`src/rtl/multicycle_control.sv`:
```
// Multicycle MIPS-style datapath controller: Moore FSM sequencing fetch, decode,
// execute, memory and write-back, with optional memory wait handshaking.
module multicycle_control #(
  parameter int MEM_WAIT_EN = 1,
  parameter int ALUOP_W     = 3
) (
  input  logic               clk,
  input  logic               rst_n,
  input  logic [5:0]         OP,
  input  logic               zero,
  input  logic               mem_ready,
  output logic               PCWr,
  output logic               IorD,
  output logic               MemRd,
  output logic               MemWr,
  output logic               IRWr,
  output logic               RegWr,
  output logic               RegDst,
  output logic               MemtoReg,
  output logic               ALUSrcA,
  output logic               ExtOp,
  output logic               illegal,
  output logic [1:0]         ALUSrcB,
  output logic [1:0]         PCSrc,
  output logic [ALUOP_W-1:0] ALUop,
  output logic [3:0]         state
);
  // state | meaning
  // IF    | fetch instruction, PC += 4 (waits for memory)
  // ID    | decode OP, precompute branch target
  // EXE_R | R-type ALU operation
  // EXE_I | ori / addiu ALU operation
  // MADDR | lw / sw address computation
  // MRD   | data memory read (waits for memory)
  // MWR   | data memory write (waits for memory)
  // WB    | register file write-back
  // BR    | beq / bne compare and conditional PC update
  // JMP   | jump PC update

  typedef enum logic [3:0] {
    S_IF    = 4'd0,
    S_ID    = 4'd1,
    S_EXE_R = 4'd2,
    S_EXE_I = 4'd3,
    S_MADDR = 4'd4,
    S_MRD   = 4'd5,
    S_MWR   = 4'd6,
    S_WB    = 4'd7,
    S_BR    = 4'd8,
    S_JMP   = 4'd9
  } state_t;

  localparam logic [5:0] OP_R     = 6'b000000;
  localparam logic [5:0] OP_ORI   = 6'b001101;
  localparam logic [5:0] OP_ADDIU = 6'b001001;
  localparam logic [5:0] OP_LW    = 6'b100011;
  localparam logic [5:0] OP_SW    = 6'b101011;
  localparam logic [5:0] OP_BEQ   = 6'b000100;
  localparam logic [5:0] OP_BNE   = 6'b000101;
  localparam logic [5:0] OP_J     = 6'b000010;

  localparam logic [2:0] ALU_ADD   = 3'b000;
  localparam logic [2:0] ALU_FUNCT = 3'b001;
  localparam logic [2:0] ALU_OR    = 3'b010;
  localparam logic [2:0] ALU_SUB   = 3'b100;

  localparam logic WAIT_EN = (MEM_WAIT_EN != 0);

  state_t     state_q, state_d;
  logic [5:0] op_q;
  logic       ready;
  logic       op_legal;
  logic       pc_wr_raw, mem_rd_raw, mem_wr_raw, ir_wr_raw, reg_wr_raw;
  logic [2:0] alu_op3;

  assign ready = mem_ready | ~WAIT_EN;
  assign state = state_q;

  always_comb begin
    op_legal = 1'b0;
    case (OP)
      OP_R, OP_ORI, OP_ADDIU, OP_LW, OP_SW, OP_BEQ, OP_BNE, OP_J: op_legal = 1'b1;
      default: op_legal = 1'b0;
    endcase
  end

  always_ff @(posedge clk or negedge rst_n) begin
    if (!rst_n) begin
      state_q <= S_IF;
      op_q    <= 6'd0;
    end else begin
      state_q <= state_d;
      if (state_q == S_ID) op_q <= OP;
    end
  end

  always_comb begin
    state_d = S_IF;
    case (state_q)
      S_IF: state_d = ready ? S_ID : S_IF;
      S_ID: begin
        case (OP)
          OP_R:             state_d = S_EXE_R;
          OP_ORI, OP_ADDIU: state_d = S_EXE_I;
          OP_LW, OP_SW:     state_d = S_MADDR;
          OP_BEQ, OP_BNE:   state_d = S_BR;
          OP_J:             state_d = S_JMP;
          default:          state_d = S_IF;
        endcase
      end
      S_EXE_R, S_EXE_I: state_d = S_WB;
      S_MADDR: begin
        if (op_q == OP_LW)      state_d = S_MRD;
        else if (op_q == OP_SW) state_d = S_MWR;
        else                    state_d = S_IF;
      end
      S_MRD:   state_d = ready ? S_WB : S_MRD;
      S_MWR:   state_d = ready ? S_IF : S_MWR;
      default: state_d = S_IF;
    endcase
  end

  always_comb begin
    pc_wr_raw  = 1'b0;
    mem_rd_raw = 1'b0;
    mem_wr_raw = 1'b0;
    ir_wr_raw  = 1'b0;
    reg_wr_raw = 1'b0;
    IorD       = 1'b0;
    RegDst     = 1'b0;
    MemtoReg   = 1'b0;
    ALUSrcA    = 1'b0;
    ExtOp      = 1'b0;
    illegal    = 1'b0;
    ALUSrcB    = 2'b00;
    PCSrc      = 2'b00;
    alu_op3    = ALU_ADD;
    case (state_q)
      S_IF: begin
        mem_rd_raw = 1'b1;
        ALUSrcB    = 2'b01;
        ir_wr_raw  = ready;
        pc_wr_raw  = ready;
      end
      S_ID: begin
        ALUSrcB = 2'b11;
        ExtOp   = 1'b1;
        illegal = ~op_legal;
      end
      S_EXE_R: begin
        ALUSrcA = 1'b1;
        alu_op3 = ALU_FUNCT;
      end
      S_EXE_I: begin
        ALUSrcA = 1'b1;
        ALUSrcB = 2'b10;
        if (op_q == OP_ORI) begin
          alu_op3 = ALU_OR;
          ExtOp   = 1'b0;
        end else begin
          alu_op3 = ALU_ADD;
          ExtOp   = 1'b1;
        end
      end
      S_MADDR: begin
        ALUSrcA = 1'b1;
        ALUSrcB = 2'b10;
        ExtOp   = 1'b1;
      end
      S_MRD: begin
        mem_rd_raw = 1'b1;
        IorD       = 1'b1;
      end
      S_MWR: begin
        IorD       = 1'b1;
        mem_wr_raw = ready;
      end
      S_WB: begin
        reg_wr_raw = 1'b1;
        RegDst     = (op_q == OP_R);
        MemtoReg   = (op_q == OP_LW);
      end
      S_BR: begin
        ALUSrcA   = 1'b1;
        alu_op3   = ALU_SUB;
        PCSrc     = 2'b01;
        pc_wr_raw = ((op_q == OP_BEQ) & zero) | ((op_q == OP_BNE) & ~zero);
      end
      S_JMP: begin
        PCSrc     = 2'b10;
        pc_wr_raw = 1'b1;
      end
      default: ;
    endcase
  end

  // Write strobes are masked by reset directly so nothing fires while rst_n is low.
  assign PCWr  = pc_wr_raw  & rst_n;
  assign MemRd = mem_rd_raw & rst_n;
  assign MemWr = mem_wr_raw & rst_n;
  assign IRWr  = ir_wr_raw  & rst_n;
  assign RegWr = reg_wr_raw & rst_n;

  always_comb begin
    ALUop      = '0;
    ALUop[2:0] = alu_op3;
  end

endmodule

```
`config.mk`:
```
export PLATFORM = ihp-sg13g2
export DESIGN_NAME = multicycle_control
export DESIGN_NICKNAME = d
export VERILOG_FILES = /design/src/rtl/multicycle_control.sv
export SDC_FILE = /design/constraint.sdc
export NUM_CORES = 1
export LEC_CHECK = 0
export BUFFER_PORTS_ARGS = -buffer_cell sg13g2_buf_2
export CORE_AREA = 18 18 81 84
export DETAILED_ROUTE_END_ITERATION = 8
export DIE_AREA = 0 0 99 102
export GPL_ROUTABILITY_DRIVEN = 0
export HOLD_SLACK_MARGIN = 0.12
export PLACE_DENSITY = 0.59
export SYNTH_ARGS = -nofsm -noshare
export SYNTH_HDL_FRONTEND = slang
export SYNTH_SLANG_ARGS = --single-unit
```
`constraint.sdc`:
```
create_clock -name clk -period 2.45 [get_ports clk]
set_input_delay 0.1225 -clock clk [delete_from_list [all_inputs] [get_ports clk]]
set_output_delay 0.1225 -clock clk [all_outputs]
set_load 0.02 [all_outputs]
```
* After elaboration in Yosys (flattened, before gate mapping) *
Cells that the tools add are included.

storage, ports and cells
  logic and storage cells = 70
  bits of input ports = 10
  output and inout bits = 22
  flip-flop bits (word level) = 10

cells by class
  eq/ne operators = 21
  muxes and demuxes = 24
  bitwise operators = 10
  reduce and logical (&&, ||, !) cells = 13

operators by type and width
  kind                  number
  $eq A6 B3 Y1 const B  4
  $eq A6 B6 Y1 const B  4
  $pmux W4 S6           1
  $pmux W4 S5           1
  $eq A6 B4 Y1 const B  3
  $eq A4 B3 Y1 const B  4
  $reduce_or A2 Y1      8
  $logic_not A6 Y1      2
  $mux W1               12
  $mux W3               3
  $pmux W3 S3           1
  $eq A4 B2 Y1 const B  2
  $eq A4 B4 Y1 const B  2
  $reduce_or A8 Y1      1
  $and A1 B1 Y1         7
  $eq A6 B2 Y1 const B  1
  $pmux W2 S3           1
  $eq A4 B1 Y1 const B  1
  $logic_not A4 Y1      1
  $mux W2               2
  $pmux W2 S2           1
  $reduce_or A4 Y1      1
  $pmux W1 S3           1
  $not A1 Y1            2
  2 further kinds       2

* Longest topological paths before layout *
Gate-level depths: netlist of run 1.

  word-level depth = 5
  depth in mapped cells = 6
  mapped depth without buffers = 4

* Worst setup path before layout of run 1 *
OpenSTA, ideal clock, no wires.

  path kind = flip-flop to output port
  start = reg state_q[3], in the netlist state[3]
  end = out PCWr
  required time = 2328 ps
  stages on the path, launching flop included = 6
  setup slack = 1226 ps
  path buffers = 1
  data arrival time = 1102 ps
  cells stage by stage = dfrbpq_1 > buf_2 > nand2b_1 > nor3_1 > nand4_1 > a21oi_1

between the ends
  longest elaborated chain between the ends = 3
  elaborated cells on any way between the ends = 5
  classes of those cells = eq/ne (2); mux (1); bitwise (1); reduce/logical (1)

ends and longest elaborated chain
  item                                                     RTL line  text
  start: declaration                                       69        state_t state_q, state_d;
  start signal: assignment                                 92        state_q <= state_d;
  $eq A4 B4 Y1 / $logic_not A4 Y1 (equally long branches)  138       case (state_q)
  $pmux W1 S3 (*)                                          138
  $and A1 B1 Y1 (*)                                        198       assign PCWr = pc_wr_raw & rst_n;
  end: declaration                                         12        output logic PCWr,

Mark *: on every way between the ends. The rest lies on a longest branch, timed or not.

* Worst setup path after layout of run 1 *
  start = reg state_q[0], in the netlist state[0]
  end = out ExtOp

between the ends
  longest elaborated chain between the ends = 3
  elaborated cells on any way between the ends = 5
  classes of those cells = eq/ne (3); mux (1); reduce/logical (1)

ends and longest elaborated chain
  item                                                 RTL line  text
  $eq A4 B1 Y1 / $eq A4 B3 Y1 (equally long branches)  138
  $reduce_or A2 Y1 (no line)                           --
  $pmux W1 S2 (*)                                      138
  end: declaration                                     21        output logic ExtOp,

Marked as above.

==> results.md, run 1 <==
* Post-place setup slack at 1.37 ns
* Total setup buffers inserted after CTS at 0
* Hold Fails Final Rpt at 0
* Num CTS Buffers at 3
* Gate power share at 0.509
* Pins over their fanout limit at 0
* Vias in the first global route at 888
* Flop and latch count out of synthesis at 10
* WL final at 3500 um
* Final design utilization at 0.432
* Slew @ Worst Pin at 0.395 ns
* Hold Buf Count CTS at 0
* # resized after CTS at 0
* Seq pwr share at 0.427
* Syn_nets at 120
* Final hold slack at 0.154 ns
* Slew headroom at 0.842
* Crit-path max cell delay at 0.20 ns
* Clock latency on the worst-skew pair at 0.15 ns
* # Taps at 0
* Most frequent cells in the layout: 34 x buf_2, 11 x nand2_1, 10 x o21ai_1, 10 x dfrbpq_1
* Site Rows at 17
* Top delay family on crit path: buffers and inverters
* Final Power at 0.859 mW
* Core ar. at 4010 um2
* Synth area leader: dfrbpq_1
* Register area at 490 um2
* R2r startpoint: state[0]
* Tmin final at 1.28 ns
* Crit path DAT at 1.16 ns
* Post-synthesis cell area at 1440 um2
* Total Routing Usage GR at 0.0500
* Most common cell after layout, fill and taps aside: buf_2
* F_max at 781 MHz
* Root Buffer: buf_2
* Max-slew violations at 0
* Antenna viol nets, final at 0
* CTS Buffer Depth at 2
* Initial antenna violation count at 0
* R2R setup slack at 1.35 ns
* CP startpoint kind: register
* Slowest cell on the critical path: dfrbpq_1
* DP Wirelength at 2920 um
* Initial Util at 0.360
* Critical Path Source: state[0]
* DRC at 0
* # IOs at 32
* CP bufs+invs at 3
* Starting DRT DRC Count at 59
* TritonCTS clock tree: built
* Sw Ratio at 0.379
* Cell internal pwr at 0.534 mW
* Worst Path Required at 2.33 ns
* Worst-path clk slew at 0.05 ns
* Die ar. at 10100 um2
* TritonRoute pass-1 iters at 4
* Crit path to: ExtOp
* Psw at 0.325 mW
* Reg2reg path depth at 6
* Crit-path max FO at 8
* Synthesized area per cell at 13.1 um2
* Yosys top cell area share at 0.340
* Die X at 99 um
* Die height at 102 um
* Share of cells above drive strength 1 at 0.241
* Final Skew at 0.000439 ns
* Worst setup EP type: output port
* Setup tns final at 0 ns
* Sequential share of the synthesized area at 0.340
* Netlist cell types at 25
* Hold Crit Class: primary input to register
* CP Class: register to output port
* RSZ-0062 raised after global routing: false
* DR vias/cell at 6.00
* Ys Warns at 1
* Clock share of power at 0.063
* Final setup viols at 0
* First-pass GRT wire length at 5750 um
* Max cap viols at 0
* Cell Pwr Density at 496 nW/um2
* Area delta synth->final at 20.1%
* Critical path's most frequent cell: buf_1
* Final worst-path setup slack at 1.17 ns
* Vias at 870
* N_diodes at 0
* Max IR drop VDD at 2950 uV
* WL per Instance at 24.2 um
* Synth area leaders: dfrbpq_1 34%, mux2_1 6.3%, o21ai_1 6.3%
* Layout Nets at 157
* PortBufs at 31
* Crit share post-route at 0.523
* R2r endpoint: state[0]
* Post-synthesis cell count at 110
* Crit path cell chain: buf_1, buf_1, nor2_1, nand2_1, a21oi_1, and2_1, buf_2
* Fillers at 276
* Leak at 146 nW
* Footprint of the multi-input gates at 851 um2
* Status: finished, final reports clean
* H-tree Lvls at 1
* Largest net degree at the start of global routing at 9
* Critical path depth in cells at 7
* GRT Residual Overflow at 0
* Clock sink count at 10
worst min-delay path: cells and delay by family:
kind,cells,cell delay (ns)
AO/OA/AOI/OAI,1,0.04
buffers and inverters,1,0.08
AND/OR/NAND/NOR,1,0.04
area by class of cell:
class / instances / area share
clock buffers: 3 / 0.0157
inverters: 6 / 0.0188
multi-input cells: 88 / 0.491
flip-flops and latches: 10 / 0.283
repair buffers: 38 / 0.192
cells in the mapped netlist:
cell       n
nand2_1   11
dfrbpq_1  10
o21ai_1   10
nand2b_1   9
nor3_1     9
nor2_1     8
nor4_1     7
inv_1      6
a21oi_1    5
and2_1     5
mux2_1     5
nand3_1    4
or2_1      4
a22oi_1    3
buf_1      3
nand4_1    2
a21o_1     1
buf_2      1
buf_4      1
buf_8      1
nand3b_1   1
nor2_2     1
nor2b_1    1
xnor2_1    1
xor2_1     1
worst min path at each step:
stage / start / endpoint / depth (start not counted)
2_1_floorplan: rst_n / op_q[0] / 0
3_3_place_gp: OP[3] / op_q[3] / 3
3_5_place_dp: OP[3] / op_q[3] / 3
4_1_cts: OP[3] / op_q[3] / 3
5_1_grt: OP[3] / op_q[3] / 3
6_report: OP[3] / op_q[3] / 3
registers in the layout (all words and copies together), names as in the netlist:
register and cells:
op_q 6, state 4
through the flow:
| step | instances | instance area (um2) |
|---|---|---|
| 6_report | 145 | 1730 |
| 5_1_grt | 145 | 1730 |
| 4_1_cts | 145 | 1730 |
| 3_5_place_dp | 142 | 1710 |
| 3_3_place_gp | 142 | 1710 |
| 2_1_floorplan | 110 | 1440 |
routing by layer:
metal / routed length [um] / track usage
Metal2: 1870 / 0.131
Metal3: 1590 / 0.0747
Metal4: 42 / 0
Metal5: 0 / 0
logic make-up after synthesis:
kind of cell           share of synthesized area
flip-flops                                 0.340
XOR/XNOR                                  0.0201
AO/OA/AOI/OAI                              0.126
AND/OR/NAND/NOR                            0.381
multiplexers                              0.0629
buffers and inverters                     0.0704
power by group through the flow:
| stage | registers (mW) | clock network [mW] | logic [mW] |
|---|---|---|---|
| floorplan | 0.372 | 0 | 0.304 |
| global placement | 0.367 | 0 | 0.439 |
| detailed placement | 0.370 | 0 | 0.442 |
| CTS | 0.366 | 0.0568 | 0.443 |
| global route | 0.375 | 0.0606 | 0.488 |
| finish | 0.367 | 0.0545 | 0.437 |
(Power assumes the default switching activity.)
==> run 2, diff against run 1 <==
- PLACE_DENSITY: 0.59 -> 0.62
- clock period: 2.45 -> 1.07 ns (I/O delays scaled with it)
==> run 2 against run 1 <==
Clock skew up 0.0063 ns. Power up 150%. Sequential share of layout area down 3.0 points. Utilization up 6.2 points. Wire length up 7.7%.
==> results.md, run 2 (synthesis results as in run 1) <==
* Largest net degree at the start of global routing at 9 (unchanged)
* Crit path DAT at 0.99 ns (-0.17 ns)
* Area delta synth->final at 37.2%
* Max reg flops at 6 (unchanged)
* Metal2 WL at 2120 um (+13%)
* Status: finished, final reports clean
* N_diodes at 0 (unchanged)
* Final hold slack at 0.133 ns (-0.0217 ns)
* Root Buffer: buf_2
* Cell Pwr Density at 1070 nW/um2 (+120%)
* Layout Nets at 174 (+11%)
* Site Rows at 17 (unchanged)
* Worst Path Required at 1.02 ns (-1.31 ns)
* Setup tns final at 0 ns (unchanged)
* Dpl cells at 147 (+3.5%)
* Most common cell after layout, fill and taps aside: buf_2
* Final cell count without fillers at 162 (+12%)
* Share of cells above drive strength 1 at 0.346 (+0.104)
* Most frequent cells in the layout: 39 x buf_2, 13 x buf_1, 11 x nand2_1
* Final Skew at 0.00678 ns (+0.00634 ns)
* Clock latency on the worst-skew pair at 0.16 ns (about the same)
* Total Routing Usage GR at 0.0539 (+0.00396)
* Vias in the first global route at 962 (+8.3%)
* PortBufs at 31 (unchanged)
* Max IR drop VDD at 9780 uV (+230%)
* Crit share post-route at 0.971
* CP Class: primary input to output port
* Slew headroom at 0.909 (+0.0664)
* TritonRoute pass-1 iters at 4 (unchanged)
* Max cap viols at 0 (unchanged)
* F_max at 962 MHz
* Tmin final at 1.04 ns
* Worst setup EP type: output port
* Max-slew violations at 0 (unchanged)
* Crit-path max FO at 4 (-4)
* Pins over their fanout limit at 0 (unchanged)
* DRC at 0 (unchanged)
* DR vias/cell at 5.94 (-1.0%)
* Final design utilization at 0.494 (+0.0615)
* Largest Register: op_q
* WL Metal3 at 1580 um (-1.1%)
* Vias at 962 (+11%)
* RSZ-0062 raised after global routing: true
* Antenna viol nets, final at 0 (unchanged)
* Worst-path clk slew at 0.05 ns (about the same)
* Die height at 102 um (unchanged)
* Final setup viols at 0 (unchanged)
* WL per Instance at 23.3 um (-3.6%)
* # Taps at 0 (unchanged)
* Final Power at 2.13 mW (+150%)
* Hold Crit Class: primary input to register
* Die ar. at 10100 um2 (unchanged)
* DP Wirelength at 3010 um (+3.1%)
* Leak at 135 nW (-7.5%)
* Die X at 99 um (unchanged)
* WL final at 3770 um (+7.7%)
* WL Metal4 at 77 um (+83%)
* # IOs at 32 (unchanged)
* Num CTS Buffers at 3 (unchanged)
* Hold Fails Final Rpt at 0 (unchanged)
* H-tree Lvls at 1 (unchanged)
* First-pass GRT wire length at 6080 um (+5.6%)
* Clock sink count at 10 (unchanged)
* TritonCTS clock tree: built
* CP startpoint kind: primary input
* Starting DRT DRC Count at 103 (+75%)
* GRT Residual Overflow at 0 (unchanged)
* Initial antenna violation count at 0 (unchanged)
* Core ar. at 4010 um2 (unchanged)
* Initial Util at 0.360 (unchanged)
* CTS Buffer Depth at 2 (unchanged)
* Slew @ Worst Pin at 0.229 ns (-0.166 ns)
==> run 2: cell count changes in the layout (fill, tap and decap cells not counted), moves of 3 or more <==
cell,previous run,this run
buf_2,34,39
dlygate4sd3_1,0,3
dfrbpq_2,0,6
nor3_2,0,3
dfrbpq_1,10,4
buf_1,7,13
nor3_1,9,6
==> run 2: what timing repair did <==
action,CTS,global route
hold endpoints to repair,4,0
setup buffers,0,9
pin swaps,1,6
hold buffers,3,0
gates resized for setup,3,17
endpoints found under the setup margin,3,14
==> run 2: stage by stage <==
stage	cell area, um2	setup WS [ns]
after floorplan	1450	0.0511
after global placement	1760	0.119
after detailed placement	1760	0.122
after CTS	1840	0.000367
after global routing	1980	-0.0809
final	1980	0.0310
==> run 2: worst paths after layout <==
check | startpoint | to | slack, ns | cells past startpoint
setup / recovery | OP[2] | illegal | 0.03 | 7
hold / removal | OP[0] | op_q[0] | 0.13 | 2
setup reg to reg | state[2] | op_q[5] | 0.16 | 4
hold reg to reg | op_q[4] | op_q[4] | 0.35 | 1
max in group asynchronous | rst_n | op_q[5] | 0.32 | 3
min in group asynchronous | rst_n | state[2] | 0.45 | 2
==> run 2: metal layers <==
layer	up-vias	share of wire	GRT usage
Metal5	-	0	0
Metal3	20	0.42	0.0754
Metal4	0	0.020	0
Metal2	449	0.56	0.148
Metal1	493	-	-
==> run 2: critical path, cell delays in order <==
cell           delay, ns
dlygate4sd3_1       0.36
buf_2               0.09
nand2b_2            0.11
buf_4               0.08
nor3_2              0.11
nor4_2              0.06
buf_2               0.10
==> run 2: power by group <==
part / internal, mW / switching (mW)
sequential: 0.756 / 0.115
clock: 0.0558 / 0.0763
combinational: 0.518 / 0.605
total: 1.33 / 0.796
==> run 2: cell type report <==
type	count	area [um2]
Clock buffer	3	27.2
Sequential cell	10	501
Timing Repair Buffer	55	523
Multi-Input combinational cell	88	894
Inverter	6	34.5
Fill cell	260	2030
==> run 3, diff against run 2 <==
==> constraint.sdc (replaced) <==
create_clock -name clk -period 1.07 [get_ports clk]
set_input_delay 0.1605 -clock clk [delete_from_list [all_inputs] [get_ports clk]]
set_output_delay 0.1605 -clock clk [all_outputs]
set_load 0.02 [all_outputs]
==> run 3 against run 2 <==
The flow now finishes with violations (negative setup slack). Power grew 15%. Utilization grew 3.6 points. Worst setup slack lost 0.091 ns. Register-to-register slack lost 0.06 ns. Combinational power grew 27%. Clock power is essentially flat. Critical path depth shrank 2. Largest power group unchanged. Highest routed layer unchanged.
==> results.md, run 3 (synthesis results as in run 1) <==
* Share of cells above drive strength 1 at 0.406 (+0.0604)
* WL final at 3980 um (+5.5%)
* Final non-filler cell area at 2120 um2 (+7.2%)
* Clock sink count at 10 (unchanged)
* WL Metal3 at 1690 um (+7.2%)
* Hold Crit Class: primary input to asynchronous set/reset pin
* Max IR drop VDD at 12700 uV (+30%)
* CP startpoint kind: register
* First-pass GRT wire length at 6180 um (+1.8%)
* Dpl cell area at 1820 um2 (+3.4%)
* TritonCTS clock tree: built
* TritonRoute pass-1 iters at 4 (unchanged)
* Slew headroom at 0.913 (+0.00461)
* Die X at 99 um (unchanged)
* # IOs at 32 (unchanged)
* Violations in the final reports: negative setup slack
* GRT Residual Overflow at 0 (unchanged)
* PortBufs at 31 (unchanged)
* Most frequent cells in the layout: 35 x buf_2, 18 x buf_1, 10 x o21ai_1, 10 x nand2_1, 8 x buf_8
* WL Metal4 at 184 um (+140%)
* Max cap viols at 0 (unchanged)
* H-tree Lvls at 1 (unchanged)
* Vias at 986 (+2.5%)
* Site Rows at 17 (unchanged)
* Core ar. at 4010 um2 (unchanged)
* Post-place setup slack at 0.0857 ns (-0.0361 ns)
* Fillers at 247 (-5.0%)
* Clock latency on the worst-skew pair at 0.17 ns (about the same)
* Register area at 503 um2 (+0.36%)
* Cell Pwr Density at 1150 nW/um2 (+7.0%)
* Hold Buf Count CTS at 0 (-3)
* Layout Nets at 177 (+1.7%)
* Crit path DAT at 0.97 ns (-0.02 ns)
* Leak at 130 nW (-4.0%)
* Final cell count without fillers at 165 (+1.9%)
* WL per Instance at 24.1 um (+3.6%)
* Die height at 102 um (unchanged)
* Dpl cells at 151 (+2.7%)
* Antenna viol nets, final at 0 (unchanged)
* CP Class: register to output port
* DP Wirelength at 2960 um (-1.5%)
* Worst-path clk slew at 0.06 ns (about the same)
* Footprint of the multi-input gates at 949 um2 (+6.1%)
* Final design utilization at 0.529 (+0.0357)
* Hold Fails Final Rpt at 0 (unchanged)
* Largest Register: op_q
* N_diodes at 0 (unchanged)
* Die ar. at 10100 um2 (unchanged)
* Largest net degree at the start of global routing at 9 (unchanged)
* Crit share post-route at 1.06 (+0.0852)
* DR vias/cell at 5.98 (+0.63%)
* Num CTS Buffers at 3 (unchanged)
* Worst Path Required at 0.91 ns (-0.11 ns)
* Vias in the first global route at 957 (-0.52%)
* DRC at 0 (unchanged)
* Max-slew violations at 0 (unchanged)
* Pins over their fanout limit at 0 (unchanged)
* Root Buffer: buf_2
* Area delta synth->final at 47.2%
* Total Routing Usage GR at 0.0558 (+0.00188)
* Starting DRT DRC Count at 68 (-34%)
* Tmin final at 1.13 ns (+0.0912 ns)
* Final Skew at 0.00919 ns (+0.00241 ns)
* Max reg flops at 6 (unchanged)
* Most common cell after layout, fill and taps aside: buf_2
* Initial antenna violation count at 0 (unchanged)
* Metal2 WL at 2110 um (-0.52%)
* Final setup viols at 8 (+8)
* Final Power at 2.44 mW (+15%)
* Worst setup EP type: output port
* RSZ-0062 raised after global routing: true
* Initial Util at 0.360 (unchanged)
* # Taps at 0 (unchanged)
* Slew @ Worst Pin at 0.217 ns (-0.0116 ns)
* CTS Buffer Depth at 2 (unchanged)
* F_max at 885 MHz (-8.1%)
* Final worst-path setup slack at -0.0602 ns (-0.0912 ns)
* Status: finished, violations left
* Setup tns final at -0.197 ns (-0.197 ns)
* Crit-path max FO at 3 (-1)
* Final hold slack at 0.185 ns (+0.0527 ns)
==> run 3: changes by cell type in the layout (fill, tap and decap cells not counted), moves of 3 or more <==
cell	before	now
buf_1	13	18
buf_2	39	35
buf_8	1	8
dlygate4sd3_1	3	0
==> run 3: critical path, stage by stage (launching register included) <==
cell and delay (ns):
dfrbpq_2 0.20, nor3_2 0.11, nand4_1 0.18, or2_1 0.15, and2_1 0.09, buf_8 0.08
==> run 3: timing repair <==
action,in CTS,in global routing
gates resized for setup,19,14
setup endpoints to repair,12,15
setup buffers,8,3
pin swaps,7,2
==> run 3: path summary, 6_finish.rpt <==
kind | start | end | slack, ns | cells after the start
setup / recovery | op_q[4] | ExtOp | -0.06 | 5
hold / removal | rst_n | state[2] | 0.19 | 1
setup reg to reg | state[3] | state[1] | 0.10 | 5
hold reg to reg | op_q[1] | op_q[1] | 0.35 | 1
max in group asynchronous | rst_n | op_q[2] | 0.58 | 2
min in group clk | OP[3] | op_q[3] | 0.19 | 3
==> run 3: power breakdown <==
group / total, mW / internal [mW] / switching [mW]
clock network: 0.134 / 0.0558 / 0.0785
logic: 1.42 / 0.722 / 0.696
registers: 0.887 / 0.759 / 0.128
total: 2.44 / 1.54 / 0.902
==> run 3: cell type report <==
class,instances,area share
Clock buffer,3,0.0128
Timing Repair Buffer,58,0.287
Sequential cell,10,0.237
Multi-Input combinational cell,88,0.447
Inverter,6,0.0162
==> run 3: per-layer routing <==
metal   part of all wire  vias up  track usage
Metal1                 -      498            -
Metal2              0.53      456        0.154
Metal3              0.42       32       0.0769
Metal4             0.046        0            0
Metal5                 0        -            0
